## src/rtl/async_req_sync_rx.sv

```systemverilog
// async_req_sync_rx
// Receives two-phase bundled-data requests from an asynchronous pipeline
// stage. It synchronizes inR into the clk domain, stores inData in a small
// FIFO, returns a two-phase acknowledge on outA, and presents a show-ahead
// valid/ready stream with a registered head word.
//
// Build option: define ASYNC_RX_SYNC3_EN to lengthen the request
// synchronizer from 2 to 3 flops. Every request latency grows by one edge.
module async_req_sync_rx #(
    parameter int DATA_WIDTH = 32,
    parameter int DEPTH      = 4
) (
    input  logic                    clk,
    input  logic                    rst,
    input  logic                    inR,
    input  logic [DATA_WIDTH-1:0]   inData,
    output logic                    outA,
    output logic                    dout_valid,
    input  logic                    dout_ready,
    output logic [DATA_WIDTH-1:0]   dout,
    output logic [$clog2(DEPTH):0]  fifo_count
);

    localparam int PTR_W = $clog2(DEPTH);
    localparam int CNT_W = PTR_W + 1;

    localparam logic [PTR_W-1:0] PTR_ONE  = PTR_W'(1'b1);
    localparam logic [CNT_W-1:0] CNT_ZERO = CNT_W'(1'b0);
    localparam logic [CNT_W-1:0] CNT_ONE  = CNT_W'(1'b1);
    localparam logic [CNT_W-1:0] CNT_FULL = CNT_W'(DEPTH);

    // Request synchronizer chain; the last stage is the clk-domain request phase.
    (* ASYNC_REG = "TRUE", dont_touch = "true" *) logic s1_q;
    (* ASYNC_REG = "TRUE", dont_touch = "true" *) logic s2_q;
    logic req_sync_s;

`ifdef ASYNC_RX_SYNC3_EN
    (* ASYNC_REG = "TRUE", dont_touch = "true" *) logic s3_q;

    // Three-stage synchronizer for high-frequency clk targets.
    always_ff @(posedge clk or posedge rst) begin
        if (rst) begin
            s1_q <= 1'b0;
            s2_q <= 1'b0;
            s3_q <= 1'b0;
        end else begin
            s1_q <= inR;
            s2_q <= s1_q;
            s3_q <= s2_q;
        end
    end

    assign req_sync_s = s3_q;
`else
    // Two-stage synchronizer.
    always_ff @(posedge clk or posedge rst) begin
        if (rst) begin
            s1_q <= 1'b0;
            s2_q <= 1'b0;
        end else begin
            s1_q <= inR;
            s2_q <= s1_q;
        end
    end

    assign req_sync_s = s2_q;
`endif

    // Phase, pointers, occupancy and the registered head view.
    logic                  req_seen_q, req_seen_d;
    logic [PTR_W-1:0]      wr_ptr_q,   wr_ptr_d;
    logic [PTR_W-1:0]      rd_ptr_q,   rd_ptr_d;
    logic [CNT_W-1:0]      count_q,    count_d;
    logic                  dout_valid_q, dout_valid_d;
    logic [DATA_WIDTH-1:0] dout_q,     dout_d;
    logic [DATA_WIDTH-1:0] mem_q [DEPTH];

    logic pending_s;
    logic push_s;
    logic pop_s;

    // Next-state logic: accept a pending request when there is room, pop on
    // handshake, and refresh the head view from entries written before this edge.
    always_comb begin
        pending_s  = req_sync_s ^ req_seen_q;
        // Full gating uses the pre-edge count, so a pop at full never makes
        // room for a push in the same cycle.
        push_s     = pending_s && (count_q < CNT_FULL);
        pop_s      = dout_valid_q && dout_ready;

        req_seen_d = req_seen_q;
        wr_ptr_d   = wr_ptr_q;
        rd_ptr_d   = rd_ptr_q;
        count_d    = count_q;

        if (push_s) begin
            req_seen_d = ~req_seen_q;
            wr_ptr_d   = wr_ptr_q + PTR_ONE;
        end else begin
            req_seen_d = req_seen_q;
            wr_ptr_d   = wr_ptr_q;
        end

        if (pop_s) begin
            rd_ptr_d = rd_ptr_q + PTR_ONE;
        end else begin
            rd_ptr_d = rd_ptr_q;
        end

        case ({push_s, pop_s})
            2'b10:   count_d = count_q + CNT_ONE;
            2'b01:   count_d = count_q - CNT_ONE;
            default: count_d = count_q;
        endcase

        // Only words already committed before this edge can become the head,
        // so a push into an empty FIFO appears one edge later (no bypass).
        if (pop_s) begin
            dout_valid_d = (count_q > CNT_ONE);
        end else begin
            dout_valid_d = (count_q != CNT_ZERO);
        end

        if (dout_valid_d) begin
            dout_d = mem_q[rd_ptr_d];
        end else begin
            dout_d = dout_q;
        end
    end

    // Control and head-view state registers.
    always_ff @(posedge clk or posedge rst) begin
        if (rst) begin
            req_seen_q   <= 1'b0;
            wr_ptr_q     <= {PTR_W{1'b0}};
            rd_ptr_q     <= {PTR_W{1'b0}};
            count_q      <= {CNT_W{1'b0}};
            dout_valid_q <= 1'b0;
            dout_q       <= {DATA_WIDTH{1'b0}};
        end else begin
            req_seen_q   <= req_seen_d;
            wr_ptr_q     <= wr_ptr_d;
            rd_ptr_q     <= rd_ptr_d;
            count_q      <= count_d;
            dout_valid_q <= dout_valid_d;
            dout_q       <= dout_d;
        end
    end

    // FIFO storage; inData is sampled only on the push edge.
    always_ff @(posedge clk or posedge rst) begin
        if (rst) begin
            mem_q <= '{default: {DATA_WIDTH{1'b0}}};
        end else if (push_s) begin
            mem_q[wr_ptr_q] <= inData;
        end else begin
            mem_q <= mem_q;
        end
    end

    assign outA       = req_seen_q;
    assign dout_valid = dout_valid_q;
    assign dout       = dout_q;
    assign fifo_count = count_q;

endmodule

```

## config.mk

```make
export PLATFORM = ihp-sg13g2
export DESIGN_NAME = async_req_sync_rx
export DESIGN_NICKNAME = d
export VERILOG_FILES = /design/src/rtl/async_req_sync_rx.sv
export SDC_FILE = /design/constraint.sdc
export NUM_CORES = 1
export LEC_CHECK = 0
export ABC_CLOCK_PERIOD_IN_PS = 8400
export BUFFER_PORTS_ARGS = -buffer_cell sg13g2_buf_2
export CORE_ASPECT_RATIO = 1.5
export CORE_MARGIN = 30
export CORE_UTILIZATION = 50
export CTS_CLUSTER_SIZE = 6
export DETAILED_ROUTE_END_ITERATION = 10
export PLACE_DENSITY = 0.71
export SYNTH_ARGS = -nofsm -noshare
export SYNTH_HDL_FRONTEND = slang
export SYNTH_SLANG_ARGS = --single-unit
```

## constraint.sdc

```tcl
create_clock -name clk -period 8.4 [get_ports clk]
set_input_delay 0 -clock clk [delete_from_list [all_inputs] [get_ports clk]]
set_output_delay 0 -clock clk [all_outputs]
set_load 0.02 [all_outputs]
```

== Word-level counts from Yosys, hierarchy flattened ==
Index checks and enable logic that the tools add are counted.
Cells by class
  bitwise gates (word level): 4
  reductions and logical operators: 5
  order comparisons: 5
  mux-type cells: 9
  $add $sub $neg: 4
  eq/ne operators: 2
Operator list (count)
  128-bit bitwise mux: 1
  32-bit two-way mux: 3
  32-bit binary-select mux with 2-bit select: 1
  32-bit demux with 2-bit select: 1
  3-bit greater-or-equal comparator (second input constant): 2
  2-bit inverter with 3-bit output: 2
  3-bit case mux with 2 select lines: 1
  2-bit by 1-bit adder with 2-bit output (second input constant): 2
  3-bit by 1-bit adder with 3-bit output (second input constant): 1
  3-bit by 1-bit greater-than comparator with 1-bit output (second input constant): 1
  1-bit logical AND: 3
  3-bit by 1-bit < comparator with 1-bit output (second input constant): 1
  3-bit < comparator (second input constant): 1
  3-bit nonzero test: 1
  3-bit by 1-bit subtractor with 3-bit output (second input constant): 1
  2-bit by 1-bit equality test with 1-bit output (second input constant): 1
  2-bit equality test (second input constant): 1
  2-bit two-way mux: 1
  2-bit nonzero test: 1
  1-bit two-way mux: 1
  1-bit inverter: 1
  1-bit XOR: 1
Storage, ports and cells
  bits of input ports: 36
  word-level logic and storage cells: 41
  output and inout bits: 37
  flip-flop bits (word level): 171

== Depth between registers and ports, before layout ==
  depth in word-level cells: 6
  depth in mapped cells: 9
  gate-level depth less buffers: 5

== Worst setup path after synthesis ==
No wires, ideal clock.
  path type: reg-to-reg
  start: register req_seen_q (netlist: outA)
  end: register mem_q[65] (netlist name)
  setup slack: 7208 ps
  buffers on the path: 1
  library setup time: 123 ps
  data arrival time: 1069 ps
  data required time: 8277 ps
  period minus slack after synthesis: 1192 ps
  cell stages (with the launch flop): 7
  cell sequence: dfrbpq_1 > xnor2_1 > nor2_2 > nand2_2 > nor2_2 > buf_8 > mux2_2
Between the ends
  longest elaborated chain between the ends: 2
RTL lines
  from (decl): RTL line 70  | logic req_seen_q, req_seen_d;
  from (signal assigned): RTL line 141  | req_seen_q <= req_seen_d;
  1-bit XOR: RTL line 85  | pending_s = req_sync_s ^ req_seen_q;
  1-bit logical AND: RTL line 88  | push_s = pending_s && (count_q < CNT_FULL);
  to (signal, indexed assignment): RTL line 155  | mem_q[wr_ptr_q] <= inData;
  to (signal assigned): RTL line 157  | mem_q <= mem_q;
  to (decl): RTL line 76  | logic [DATA_WIDTH-1:0] mem_q [DEPTH];
Every way passes these cells.
A chain may end at the register's enable or synchronous reset.

==> results.txt <==
----------------------------------------------------
[CTS]
  Cts hold-fix bufs ... 35
  Sinks on the clock net ... 171
  Maximum count of clock buffers along a single path ... 3
  Post-CTS Repair Setup Buffers ... 0
  Maximum level of the CTS H-tree ... 5
  Cell chosen for the clock root ... buf_8
  Later-pin clock latency in the skew report ... about 370 ps
  Clock transition at the register clock pins on the worst setup and hold paths after CTS ... about 30 ps
  Number of clock buffers inserted by TritonCTS ... 49
  Number of gates resized after CTS ... 0
  CTS tree ... done

[Floorplan]
  Core Rows ... 54
  Tapcell count ... 0
  Number of ports placed on the die boundary ... 73
  Initial Utilization ... 0.505
  Area enclosed by the die boundary ... 0.0522 mm2
  Die Ht ... 265 um
  Core Region ... ~0.028 mm2
  Overall die width ... 197 um

[Setup path]
  Data required time of the critical path ... roughly 8600 ps
  Destination of the worst register-to-register timing path ... dout[27]$_DFFE_PP0P_
  FF-to-FF setup slack ... 6650 ps
  Critical path class ... in -> async
  Worst R2R Start ... dout_valid$_DFF_PP0_
  Crit end category ... async pin
  Worst EP arrival ... ~2000 ps
  Worst-path fanout max ... 8
  Setup crit start kind ... primary input
  Worst Reg-to-Reg Cells ... 8

[Global routing]
  Number of global-route vias before repair ... 5874
  Congestion Overflow GR ... 0
  Initial antenna violation count ... 0
  Wire length of the first global-routing pass ... about 42000 um
  Global routing usage summed across all routing layers ... 0.0706
  Pin count of the biggest net entering global routing ... 17

[Timing]
  RSZ-0062 raised after global routing ... false
  Final clock period utilization by the worst path ... 0.222
  Number of setup violations in the final report ... 0
  Minimum clock period after layout ... roughly 1900 ps
  Aggregate negative setup slack ... 0 ps
  Measured slew at the worst slew-check pin ... 544 ps
  Slew Viols, Final ... 0
  Normalized max-slew margin ... 0.783
  Pins over their fanout limit ... 1
  Clock Skews ... 6.05 ps
  Post-route worst setup slack ... about 6500 ps
  Number of endpoints with negative hold slack in the final report ... 0
  Fmax ... roughly 540 MHz

[Detailed routing]
  Drt pass-1 iters ... 4
  1st-iter DRT viols ... between 200 and 300
  Via-to-Cell Ratio ... around 6.9
  Remaining routing DRC violations ... 0
  Antenna Violating Nets Remaining ... 0
  Routed via count ... 5460
  Total wire length after detailed routing ... 27200 um
  Per-cell routed wire length ... 34.3 um

[Logic synthesis]
  Top cell type by total area after synthesis ... dfrbpq_1
  Post-Syn Area ... ~0.014 mm2
  Portion of synthesized cell area occupied by the leading cell type ... 0.596
  Unique cell type count in the Yosys netlist ... 29
  Sequential-to-total area share from yosys stat ... 0.596
  Total nets after synthesis ... 629
  Per-instance average area after synthesis ... 23.7 um2
  Most used DFF post-synth ... dfrbpq_1
  Most numerous cell in the Yosys netlist ... dfrbpq_1
  Number of register bits inferred by synthesis ... around 170
  Area contributors post-synth ... dfrbpq_1 60%, mux2_1 17%, mux2_2 4.1%
  Instance count of the mapped netlist ... 593
  Syn. warnings ... 9
  Most numerous cell types in the synthesized netlist ... 171 x dfrbpq_1, 133 x mux2_1, 49 x a21oi_1, 46 x a22oi_1, 33 x inv_1

[Hold path]
  Min-Delay Path Class ... in -> reg
  Hold Crit Depth ... 2
  Beginning of the worst hold path ... inR
  Destination of the worst hold path ... s1_q$_DFF_PP0_

[Power and ir drop]
  VDD IR max ... 2.50 mV
  Areal power density over the cells ... 220 mW/mm2
  Leakage power of the design ... just over 800 nW
  Overall Power ... between 3 and 4 mW

[Placed design]
  Placement Cell Area ... 0.0148 mm2
  Worst Setup Slack post-DPL ... between 6000 and 7000 ps
  Post-placement cell count ... 700
  Number of buffers inserted by port buffering ... ~70
  HPWL Detailed ... approximately 20000 um
  Placer congestion estimate ... between 0.5 and 0.6

[Layout]
  Share of post-route cells with drive strength above 1 ... 0.196
  Finished Layout Cells ... slightly below 800
  Final cell area excluding filler cells ... 0.0169 mm2
  NumNets Final ... 822
  Layout-stage area growth over the synthesis result ... 20.4%
  ANT cells ... 0

[Status]
  Violated checks ... fanout limit
  Result of the run ... complete, but fails checks

[Flow run]
  Count of maximum capacitance violations ... 0

----------------------------------------------------
[worst max-delay path, stage by stage]
cell and delay [ps]:
dlygate4sd3_1 360, buf_2 80, inv_1 90, buf_1 150
buf_1 230, buf_1 220, buf_1 220, buf_1 210
buf_1 210, buf_1 270
[power by group]
part / switching [mW] / total, mW / internal [mW]
combinational: 0.499 / 1.04 / 0.542
sequential: 0.163 / 1.85 / 1.69
clock: 0.265 / 0.834 / 0.568
total: 0.927 / 3.72 / 2.80
[per-layer routing]
| layer | vias to the layer above | GRT usage | part of all wire | wire [um] |
|---|---|---|---|---|
| Metal2 | 2661 | 0.183 | 0.56 | 15100 |
| Metal1 | 2705 | - | - | - |
| Metal5 | - | 0 | 0 | 0 |
| Metal4 | 0 | 0.000342 | 0.013 | 364 |
| Metal3 | 94 | 0.108 | 0.43 | 11700 |
[registers in the layout, indices dropped and copies added, names as in the netlist]
name	count
outA	1
mem_q	128
rd_ptr_q	2
dout	32
s2_q	1
wr_ptr_q	2
s1_q	1
dout_valid	1
fifo_count	3
[final cells by class]
| type | count | area, um2 |
|---|---|---|
| Clock buffer | 49 | 1500 |
| Clock inverter | 11 | 59.9 |
| Fill cell | 1304 | 10900 |
| Inverter | 33 | 180 |
| Multi-Input combinational cell | 341 | 4980 |
| Sequential cell | 171 | 8380 |
| Timing Repair Buffer | 190 | 1830 |
[how the worst max path moves through the flow]
stage          startpoint                       to  cells after the start
2_1_floorplan         rst      dout[0]$_DFFE_PP0P_                      1
3_3_place_gp          rst           s2_q$_DFF_PP0_                      9
3_5_place_dp          rst         outA$_DFFE_PP0P_                      9
4_1_cts               rst           s2_q$_DFF_PP0_                     10
5_1_grt               rst    mem_q[98]$_DFFE_PP0P_                     10
6_report              rst  wr_ptr_q[0]$_DFFE_PP0P_                     10
[logic make-up (layout without fill, tap and decap cells)]
logic type	after synthesis	after routing	synth area share
XOR/XNOR	9	9	0.00930
buffers and inverters	81	283	0.0497
AO/OA/AOI/OAI	131	131	0.101
multiplexers	162	162	0.213
AND/OR/NAND/NOR	39	39	0.0306
flip-flops	171	171	0.596
[through the flow]
stage           util  hold slack [ps]
2_1_floorplan      -             32.2
3_3_place_gp   0.531             93.3
3_5_place_dp   0.531             95.1
4_1_cts        0.608             79.1
5_1_grt        0.608             65.5
6_report       0.608             95.4
[cells in the final DEF, fill, tap and decap left out, types with 8 or more instances in the layout]
master and instances:
and3_1 16, a22oi_1 46, buf_1 83, buf_8 33, a221oi_1 17, buf_2 72, inv_1 44, mux2_1 133
mux2_2 29, buf_16 16, dfrbpq_1 171, xnor2_1 8, dlygate4sd3_1 35, a21o_1 16, a21oi_1 49
(Power assumes the default switching activity.)
